`src/rtl/gaussian_frame_ctrl.sv`:
```
// Frame sequencer wrapped around a 3x3 Gaussian filter: feeds one frame of
// upstream pixels, flushes the filter line buffers, then tags and counts outputs.
//
// Ports:
//   clk, rst_n            clock, asynchronous active-low reset
//   start                 frame request (IDLE only)
//   cfg_width, cfg_height frame dimensions, sampled on accepted start
//   s_data/s_valid/s_ready upstream pixel handshake (ready only in FEED)
//   f_data_in/f_data_valid pixel stream into the filter (incl. flush pixels)
//   f_img_width           line width to the filter, stable while busy
//   f_data_out/_valid     filtered pixel stream from the filter
//   m_data/m_valid        tagged output pixel, with m_sof and m_eol markers
//   busy, frame_done      activity level and one-cycle completion pulse
//   timeout, cfg_err, overflow  sticky status, cleared on accepted start
module gaussian_frame_ctrl #(
    parameter int DATA_W      = 8,
    parameter int DIM_W       = 12,
    parameter int FLUSH_EXTRA = 2,
    parameter int TIMEOUT     = 4096
) (
    input  logic              clk,
    input  logic              rst_n,
    input  logic              start,
    input  logic [DIM_W-1:0]  cfg_width,
    input  logic [DIM_W-1:0]  cfg_height,
    input  logic [DATA_W-1:0] s_data,
    input  logic              s_valid,
    output logic              s_ready,
    output logic [DATA_W-1:0] f_data_in,
    output logic              f_data_valid,
    output logic [DIM_W-1:0]  f_img_width,
    input  logic [DATA_W-1:0] f_data_out,
    input  logic              f_data_out_valid,
    output logic [DATA_W-1:0] m_data,
    output logic              m_valid,
    output logic              m_sof,
    output logic              m_eol,
    output logic              busy,
    output logic              frame_done,
    output logic              timeout,
    output logic              cfg_err,
    output logic              overflow
);

    localparam int CNT_W = 2 * DIM_W;
    localparam int FL_W  = DIM_W + 1;
    localparam int TO_W  = $clog2(TIMEOUT) + 1;

    typedef enum logic [2:0] {
        S_IDLE,
        S_LOAD,
        S_FEED,
        S_FLUSH,
        S_DRAIN,
        S_DONE
    } state_t;

    state_t             state_q;
    logic [DIM_W-1:0]   width_q;
    logic [DIM_W-1:0]   height_q;
    logic [CNT_W-1:0]   total_q;
    logic [CNT_W-1:0]   in_cnt_q;
    logic [CNT_W-1:0]   out_cnt_q;
    logic [DIM_W-1:0]   out_col_q;
    logic [FL_W-1:0]    flush_cnt_q;
    logic [TO_W-1:0]    idle_q;

    logic               dims_ok;
    logic               s_fire;
    logic               out_active;
    logic               out_take;
    logic               out_drop;
    logic               last_in;
    logic               flush_last;
    logic               col_last;
    logic               idle_hit;
    logic [FL_W-1:0]    flush_len_m1;
    logic [CNT_W-1:0]   in_cnt_d;
    logic [CNT_W-1:0]   out_cnt_d;
    logic [FL_W-1:0]    flush_cnt_d;
    logic [TO_W-1:0]    idle_d;

    always_comb begin
        dims_ok      = (cfg_width >= DIM_W'(3)) && (cfg_height >= DIM_W'(3));
        s_fire       = (state_q == S_FEED) && s_valid && s_ready;
        out_active   = (state_q == S_FEED) || (state_q == S_FLUSH)
                    || (state_q == S_DRAIN);
        out_take     = out_active && f_data_out_valid && (out_cnt_q < total_q);
        // Surplus filter outputs are only an error while a frame is open;
        // LOAD still holds the previous frame's counters, so it is excluded.
        out_drop     = (out_active || (state_q == S_DONE)) && f_data_out_valid
                    && (out_cnt_q >= total_q);
        last_in      = (in_cnt_q == total_q - CNT_W'(1));
        flush_len_m1 = {1'b0, width_q} + FL_W'(FLUSH_EXTRA) - FL_W'(1);
        flush_last   = (flush_cnt_q == flush_len_m1);
        col_last     = (out_col_q == width_q - DIM_W'(1));
        idle_hit     = (idle_q == TO_W'(TIMEOUT - 1));
        in_cnt_d     = in_cnt_q + CNT_W'(1);
        out_cnt_d    = out_cnt_q + CNT_W'(1);
        flush_cnt_d  = flush_cnt_q;
        if (flush_cnt_q != {FL_W{1'b1}}) begin
            flush_cnt_d = flush_cnt_q + FL_W'(1);
        end
        idle_d = idle_q;
        if (f_data_out_valid) begin
            idle_d = '0;
        end else if (idle_q < TO_W'(TIMEOUT)) begin
            idle_d = idle_q + TO_W'(1);
        end
    end

    always_ff @(posedge clk or negedge rst_n) begin
        if (!rst_n) begin
            state_q      <= S_IDLE;
            width_q      <= '0;
            height_q     <= '0;
            total_q      <= '0;
            in_cnt_q     <= '0;
            out_cnt_q    <= '0;
            out_col_q    <= '0;
            flush_cnt_q  <= '0;
            idle_q       <= '0;
            s_ready      <= 1'b0;
            f_data_in    <= '0;
            f_data_valid <= 1'b0;
            f_img_width  <= '0;
            m_data       <= '0;
            m_valid      <= 1'b0;
            m_sof        <= 1'b0;
            m_eol        <= 1'b0;
            busy         <= 1'b0;
            frame_done   <= 1'b0;
            timeout      <= 1'b0;
            cfg_err      <= 1'b0;
            overflow     <= 1'b0;
        end else begin
            frame_done   <= 1'b0;
            m_valid      <= 1'b0;
            m_sof        <= 1'b0;
            m_eol        <= 1'b0;
            f_data_valid <= 1'b0;

            if (out_take) begin
                m_data    <= f_data_out;
                m_valid   <= 1'b1;
                m_sof     <= (out_cnt_q == '0);
                m_eol     <= col_last;
                out_cnt_q <= out_cnt_d;
                out_col_q <= col_last ? '0 : out_col_q + DIM_W'(1);
            end
            if (out_drop) begin
                overflow <= 1'b1;
            end
            if (out_active) begin
                idle_q <= idle_d;
            end

            unique case (state_q)
                S_IDLE: begin
                    if (start) begin
                        if (dims_ok) begin
                            width_q  <= cfg_width;
                            height_q <= cfg_height;
                            cfg_err  <= 1'b0;
                            timeout  <= 1'b0;
                            overflow <= 1'b0;
                            busy     <= 1'b1;
                            state_q  <= S_LOAD;
                        end else begin
                            cfg_err <= 1'b1;
                        end
                    end
                end
                S_LOAD: begin
                    f_img_width <= width_q;
                    total_q     <= CNT_W'(width_q) * CNT_W'(height_q);
                    in_cnt_q    <= '0;
                    out_cnt_q   <= '0;
                    out_col_q   <= '0;
                    flush_cnt_q <= '0;
                    idle_q      <= '0;
                    f_data_in   <= '0;
                    s_ready     <= 1'b1;
                    state_q     <= S_FEED;
                end
                S_FEED: begin
                    if (s_fire) begin
                        f_data_in    <= s_data;
                        f_data_valid <= 1'b1;
                        in_cnt_q     <= in_cnt_d;
                        if (last_in) begin
                            s_ready <= 1'b0;
                            state_q <= S_FLUSH;
                        end
                    end
                end
                S_FLUSH: begin
                    f_data_in    <= '0;
                    f_data_valid <= 1'b1;
                    flush_cnt_q  <= flush_cnt_d;
                    if (flush_last) begin
                        state_q <= S_DRAIN;
                    end
                end
                S_DRAIN: begin
                    if (out_cnt_q == total_q) begin
                        frame_done <= 1'b1;
                        state_q    <= S_DONE;
                    end else if (!f_data_out_valid && idle_hit) begin
                        frame_done <= 1'b1;
                        timeout    <= 1'b1;
                        state_q    <= S_DONE;
                    end
                end
                S_DONE: begin
                    busy    <= 1'b0;
                    state_q <= S_IDLE;
                end
                default: begin
                    state_q <= S_IDLE;
                end
            endcase
        end
    end

endmodule

```
`config.mk`:
```
export PLATFORM = asap7
export DESIGN_NAME = gaussian_frame_ctrl
export DESIGN_NICKNAME = d
export VERILOG_FILES = /design/src/rtl/gaussian_frame_ctrl.sv
export SDC_FILE = /design/constraint.sdc
export NUM_CORES = 1
export LEC_CHECK = 0
export ABC_AREA = 1
export BUFFER_PORTS_ARGS = -buffer_cell BUFx4_ASAP7_75t_R
export CORE_UTILIZATION = 65
export CORNER = TC
export CTS_CLUSTER_DIAMETER = 8
export CTS_CLUSTER_SIZE = 40
export DETAILED_ROUTE_END_ITERATION = 8
export GPL_TIMING_DRIVEN = 0
export MAX_ROUTING_LAYER = M5
export PLACE_DENSITY = 0.95
export SYNTH_ARGS = -nofsm -noshare
export SYNTH_HDL_FRONTEND = slang
export SYNTH_SLANG_ARGS = --single-unit
export TNS_END_PERCENT = 100
```
`constraint.sdc`:
```
# times in ps, capacitances in fF
create_clock -name clk -period 1840 [get_ports clk]
set_input_delay 368 -clock clk [delete_from_list [all_inputs] [get_ports clk]]
set_output_delay 368 -clock clk [all_outputs]
set_load 1 [all_outputs]
```
# == Word-level counts from Yosys, hierarchy flattened ==
# Cells that the tools add are included.
# op_classes
add_sub_neg,9
n_mul,1
n_lt_le_gt_ge,5
n_eq_ne,20
muxes,47
reduce_logical,33
# ops
op,count
24-bit two-way mux,3
13-bit two-way mux,5
24-bit by 1-bit adder with 24-bit output (second input constant),2
24-bit == test,2
24-bit one-hot mux with 2 select lines,1
12-bit two-way mux,3
13-bit by 1-bit adder with 13-bit output (second input constant),2
13-bit one-hot mux with 2 select lines,1
12-bit by 2-bit >= comparator with 1-bit output (second input constant),2
24-bit >= comparator,1
24-bit zero test,1
24-bit < comparator,1
12-bit by 12-bit multiplier with 24-bit output,1
24-bit by 1-bit subtractor with 24-bit output (second input constant),1
3-bit two-way mux,7
1-bit two-way mux,20
8-bit one-hot mux with 2 select lines,1
3-bit one-hot mux with 5 select lines,1
2-bit nonzero test,7
12-bit by 2-bit adder with 13-bit output (second input constant),1
13-bit by 12-bit == test with 1-bit output (second input constant),1
13-bit == test,1
13-bit < comparator (second input constant),1
13-bit != test (second input constant),1
22 further kinds,48
# word_totals
ff_bits,175
in_bits,45
word_cells,137

# == Logic depth before layout (Yosys ltp) ==
# Gate-level depths: netlist of run 1.
# logic_depth
depth_word,10
depth_mapped,23

# == Worst setup path after synthesis of run 1 ==
# No wires, ideal clock.
# synth_path
kind,register to register
startpoint,register height_q[3]
endpoint,register total_q[22]
t_arrival_ps,728.2
path_slack_ps,1092.7
path_stages_with_launch,22
path_buffers,1
cell_sequence,DFFASRHQNx1 > BUFx2 > NOR2x1 > FAx1 > NOR2x1 > FAx1 > INVx1 > XOR2x2 > FAx1 > OR3x1 > NAND2x2 > FAx1 > INVx1 > AO21x1 > AO21x1 > AO221x1 > AND3x1 > AND3x1 > OAI21x1 > AO21x1 > XOR2x2 > AO21x1
# synth_between
elab_chain_cells,1
# synth_lines
item,line_no,source
from (decl),60,logic [DIM_W-1:0] height_q;
from (signal assigned),163,height_q <= cfg_height;
12-bit by 12-bit multiplier with 24-bit output,176,total_q <= CNT_W'(width_q) * CNT_W'(height_q);
to (signal assigned),176,
to (decl),61,logic [CNT_W-1:0] total_q;
# No other way between the ends.
# A chain may end at the register's enable or synchronous reset.

# == Worst setup path after layout of run 1 ==
# Same ends and word-level chain as after synthesis.

==> reports/metrics.yaml, run 1 <==
outcome:
  run_status: "complete, no violations"
setup_path:
  reg2reg_to: "total_q[22]$_DFFE_PN0P_"
  worstRegToRegCells: 21
  r2r_start: "height_q[3]$_DFFE_PN0P_"
  r2r_slack_ps: 994
  critPathBufInv: 3
  startpoint: "height_q[3]$_DFFE_PN0P_"
  worst_ep_required_time_ps: 1911
  worstPathArrival_ps: 916
  critPathTopFamily: "adder cells"
  slowest_delay_ps: 87
  critPathMaxFanout: 10
  critPathCaptureType: "flop"
  crit_path_cell_trace: "BUFx2 -> NOR2x1 -> FAx1 -> NOR2x1 -> FAx1 -> INVx1 -> XOR2x2 -> FAx1 -> OR3x1 -> NAND2x2 -> FAx1 -> INVx1 -> AO21x1 -> AO21x1 -> AO221x1 -> AND3x1 -> AND3x1 -> OAI21x1 -> AO21x1 -> XOR2x2 -> AO21x1"
  slowest_stage: "DFFASRHQNx1"
  critPathKind: "reg -> reg"
  start_kind: "flop"
worst_hold_path:
  hp-start: "idle_q[5]$_DFFE_PN0P_"
  holdPathStages: 1
  holdPathEnd: "idle_q[5]$_DFFE_PN0P_"
  hold_class: "reg -> reg"
drt:
  vias_per_cell: 7.23
  wl_per_cell_um: 2.10
  remaining_drc_errors: 0
  m3_length_um: 2720
  vias: 16988
  m4_length_um: 643
  routed_wirelength_um: 4930
  detail-route-antenna-nets: 0
  dr.pass1.iters: 6
  drtIter0Drc: 305
  drt-m2-wl_um: 1460
clock_tree:
  clk_latency_ps: 92
  postCtsSetupBuffers: 0
  cts_tree: "built"
  clk_pin_slew_ps: 20
  post_cts_resized: 0
  clockBufferDepth: 2
  cts_buffers: 17
  cts_sinks: 175
  root_buffer: "BUFx4"
  cts_max_level: 4
  cts_hold_buf: 0
die:
  pin_count: 83
  die_area_sq_um: 439
  core-area_sq_um: 352
  start_util_pct: 66.4
  die_h_um: 21.0
  die_w_um: 21.0
  placementRows: 69
finish:
  post-route-cell-area_sq_um: 261
  num_antenna_cells: 0
  drive_above_1_share_pct: 21.9
  syn2layout_area_growth_pct: 11.7
  nets: 2335
synthesis:
  syn_avg_cell_area_sq_um: 0.122
  ys.flop_type: "DFFASRHQNx1"
  synthesis.area_sq_um: 234
  synth-warning-count: 1
  ys_seq_area_share_pct: 28.4
  synth.most_common_cell: "INVx1"
  async_flop_share_pct: 100
  synth_top_area_cell: "DFFASRHQNx1"
  synth_commonest_cells: "INVx1 (381), NOR2x1 (256), DFFASRHQNx1 (175), AO21x1 (146), NAND2x1 (133)"
  synth.distinct_cells: 44
  netlist_instances: 1921
  synth_area_leaders: "DFFASRHQNx1 (28%), NOR2x1 (9.6%), XOR2x2 (8.9%)"
  ys_ff_latch: 175
  synth_top_area_share_pct: 28.4
global_route:
  grt_use_total_pct: 18.3
  grt_pass1_wl_um: 7940
  grt_max_degree: 64
  grt.overflow.total: 0
  first_global_vias: 16287
sta:
  finalCritPeriodShare_pct: 46.0
  max_slew_margin_pct: 45.6
  finalClockSkew_ps: 7.59
  rsz0062_at_grt: "false"
  fmax_mhz: 1180
  setup_ws_ps: 994
  final_hold_viol_count: 0
  finalHoldWorstSlack_ps: 58.6
  finalSetupViolations: 0
  finalWorstPathRequiredPeriod_ps: 846
  finalSetupTns_ps: 0
  worst_pin_slew_ps: 174
  maxSlewViolCount: 0
placed_design:
  place_ws_ps: 1010
  gp_congestion: 0.716
  io_buffers: 82
  dpl_cell_area_sq_um: 255
  place_hpwl_um: 3950
flow_run:
  max_cap_violations: 0
through the flow:
step / cells / util (%)
after detailed placement: 2317 / 72.3
after global placement: 2315 / 72.0
after CTS: 2349 / 74.1
after floorplan: 2095 / -
after global routing: 2349 / 74.1
final: 2349 / 74.1
cell usage in the layout, fill, tap and decap left out, drive strengths merged, types with 6 or more instances in the layout:
cell type    n
INV        399
AO32        22
OAI21       41
AND2        78
AOI21       33
OR2          8
NAND3       24
AO22        15
XOR2       132
AO21       148
OA211        6
XNOR2       19
FA          92
NAND2      139
OAI22        6
NOR3        16
AND4        10
OA21        26
AND5         7
NOR2       263
BUF        173
CKINVDC      6
AND3       130
DFFASRHQN  175
TIEHI      175
OR3         34
AOI211       8
OR4          7
routing by layer:
layer / vias to the layer above / part of all wire [%] / track usage, %
M4: 127 / 13 / 4.21
M1: 6188 / - / -
M2: 9300 / 30 / 29.2
M3: 1373 / 55 / 32.1
M7: - / 0 / -
M5: 0 / 2.1 / 2.31
M6: 0 / 0 / -
flip-flops by register name, indices dropped and copies added, names as in the netlist, 12 cells and up:
register	flops
idle_q	13
out_col_q	12
width_q	12
flush_cnt_q	13
out_cnt_q	24
height_q	12
f_img_width	12
total_q	24
in_cnt_q	24
how the worst max path moves through the flow:
| stage | to | cells after the start | slack [ps] |
|---|---|---|---|
| 5_1_grt | total_q[22]$_DFFE_PN0P_ | 21 | 966 |
| 6_report | total_q[22]$_DFFE_PN0P_ | 21 | 994 |
| 3_3_place_gp | total_q[22]$_DFFE_PN0P_ | 21 | 1027 |
| 3_5_place_dp | total_q[22]$_DFFE_PN0P_ | 21 | 1010 |
| 4_1_cts | total_q[22]$_DFFE_PN0P_ | 21 | 1000 |
| 2_1_floorplan | total_q[22]$_DFFE_PN0P_ | 21 | 1093 |
cells by family after synthesis:
kind of cell | Yosys count | synth area share [%]
simple gates | 719 | 28.8
buf+inv | 462 | 9.75
compound gates | 317 | 14.4
flops | 175 | 28.4
xor+xnor | 151 | 10.4
fa+ha+maj | 96 | 8.26
other cells | 1 | 0.0187
layout make-up:
cell class | count | area (sq um)
plain buffers | 71 | 5.51
clock buffers | 18 | 3.54
inverters | 391 | 17.3
repair buffers | 84 | 9.26
tie cells | 175 | 7.65
well taps | 138 | 4.02
multi-input cells | 1283 | 144
fillers | 1447 | 91.1
flip-flops and latches | 175 | 66.3
clock inverters | 14 | 2.96
Power of run 1 is left out: the tool's default activity adds up to more than one toggle a clock period on the data nets, which glitch-free logic cannot reach.
==> inputs of run 2 (changes only) <==
- CORE_UTILIZATION: 65 -> 63
- PLACE_DENSITY: 0.95 -> 0.93
- clock period: 1840 -> 860 ps (I/O delays scaled with it)
==> reports/metrics.yaml, run 2 (synthesized netlist as in run 1, its figures left out) <==
global_route:
  grt_max_degree: 66
  grt_use_total_pct: 17.5
  m3_usage_pct: 30.0
  grt.overflow.total: 0
  first_global_vias: 15956
  grt_pass1_wl_um: 7860
  grt_util_m4_pct: 3.29
  grt_use_m2_pct: 28.9
  gr-max-usage-layer: "M3"
setup_path:
  slowest_delay_ps: 87
  slowest_stage: "DFFASRHQNx1"
  critPathKind: "reg -> reg"
  worstPathArrival_ps: 880
  start_kind: "flop"
  critPathCaptureType: "flop"
  worst_ep_required_time_ps: 932
  crit_path_cell_trace: "BUFx2 -> NOR2x1 -> FAx1 -> BUFx3 -> NOR2x1 -> FAx1 -> INVx1 -> XOR2x2 -> FAx1 -> OR3x1 -> NAND2x2 -> FAx1 -> INVx1 -> AO21x1 -> AO21x1 -> AO221x1 -> AND3x1 -> AND3x1 -> OAI21x1 -> AO21x1 -> XOR2x2 -> AO21x1"
  critPathMaxFanout: 10
die:
  die_w_um: 21.3
  pin_count: 83
  core-area_sq_um: 369
  start_util_pct: 63.4
  placementRows: 71
  die_area_sq_um: 452
  die_h_um: 21.3
finish:
  num_antenna_cells: 0
  top_regs: "in_cnt_q x24, out_cnt_q x24, total_q x24"
  seq_area_sq_um: 66.3
  layout_common_cells: "INVx1 (381), NOR2x1 (256), DFFASRHQNx1 (175), TIEHIx1 (175), AO21x1 (146)"
  drive_above_1_share_pct: 22.0
  syn2layout_area_growth_pct: 12.2
  nFillCells: 1545
  finish.utilization_pct: 71.1
  nets: 2338
  multi_input_area_sq_um: 144
  final_common_cell: "INVx1"
clock_tree:
  clk_pin_slew_ps: 22
  cts_hold_buf: 0
  cts_tree: "built"
  clk_latency_ps: 93
  cts_max_level: 4
  cts_buffers: 17
  cts_sinks: 175
  clockBufferDepth: 2
  root_buffer: "BUFx4"
sta:
  finalCritPeriodShare_pct: 94.0
  finalSetupTns_ps: 0
  fmax_mhz: 1240
  maxSlewViolCount: 0
  worst_pin_slew_ps: 141
  rsz0062_at_grt: "false"
  finalClockSkew_ps: 8.93
  final_hold_viol_count: 0
  finalWorstPathRequiredPeriod_ps: 808
  finalHoldWorstSlack_ps: 58.6
  finalSetupViolations: 0
  max_slew_margin_pct: 55.8
drt:
  drtIter0Drc: 349
  remaining_drc_errors: 0
  vias_per_cell: 7.20
  wl_per_cell_um: 2.08
  vias: 16967
  dr.pass1.iters: 4
  routed_wirelength_um: 4900
  detail-route-antenna-nets: 0
placed_design:
  io_buffers: 82
  place_hpwl_um: 3930
  gp_congestion: 0.702
worst_hold_path:
  hold_class: "reg -> reg"
flow_run:
  max_cap_violations: 0
outcome:
  run_status: "complete, no violations"
run 2: what timing repair did:
item | 4_1_cts | 5_1_grt
endpoints found under the hold margin | 0 | 0
resized for setup | 0 | 0
endpoints found under the setup margin | 0 | 1
setup buffers | 0 | 2
run 2: layout make-up:
cell class / count / share of cell area, %
Clock buffer: 18 / 1.31
Buffer: 71 / 2.10
Timing Repair Buffer: 87 / 3.77
Tie cell: 175 / 2.92
Multi-Input combinational cell: 1283 / 55.1
Tap cell: 142 / 1.58
Inverter: 391 / 6.59
Sequential cell: 175 / 25.3
Clock inverter: 14 / 1.29
run 2: metrics by stage:
step                instance area, sq um  setup slack (ps)  std cells
finish                               262              51.5       2356
global route                         262              29.5       2356
CTS                                  262              28.6       2354
detailed placement                   255              31.1       2322
global placement                     254              47.6       2319
floorplan                            241               113       2095
run 2: path summary, 6_finish.rpt:
path,start,endpoint,slack [ps],depth (start not counted)
worst max-delay path,height_q[3]$_DFFE_PN0P_,total_q[22]$_DFFE_PN0P_,52,22
min in group asynchronous,rst_n,f_data_in[4]$_DFFE_PN0P_,81,1
max in group asynchronous,rst_n,height_q[4]$_DFFE_PN0P_,585,4
worst max register to register,height_q[3]$_DFFE_PN0P_,total_q[22]$_DFFE_PN0P_,52,22
worst min register to register,flush_cnt_q[9]$_DFFE_PN0P_,flush_cnt_q[9]$_DFFE_PN0P_,59,1
worst min-delay path,flush_cnt_q[9]$_DFFE_PN0P_,flush_cnt_q[9]$_DFFE_PN0P_,59,1
run 2: critical path: cells and delay by family, from the launching register on:
family	cells	cell delay, ps
flip-flops	1	87
adder cells (fa/ha/maj)	4	182
AO/OA/AOI/OAI	6	139
XOR/XNOR	2	71
AND/OR/NAND/NOR	6	185
buffers and inverters	4	116
run 2: routing by layer:
metal | share of wire (%) | routed length [um]
M7 | 0 | 0
M6 | 0 | 0
M4 | 12 | 604
M3 | 54 | 2670
M5 | 2.5 | 123
M2 | 31 | 1500
Power of run 2 is left out for the same reason.
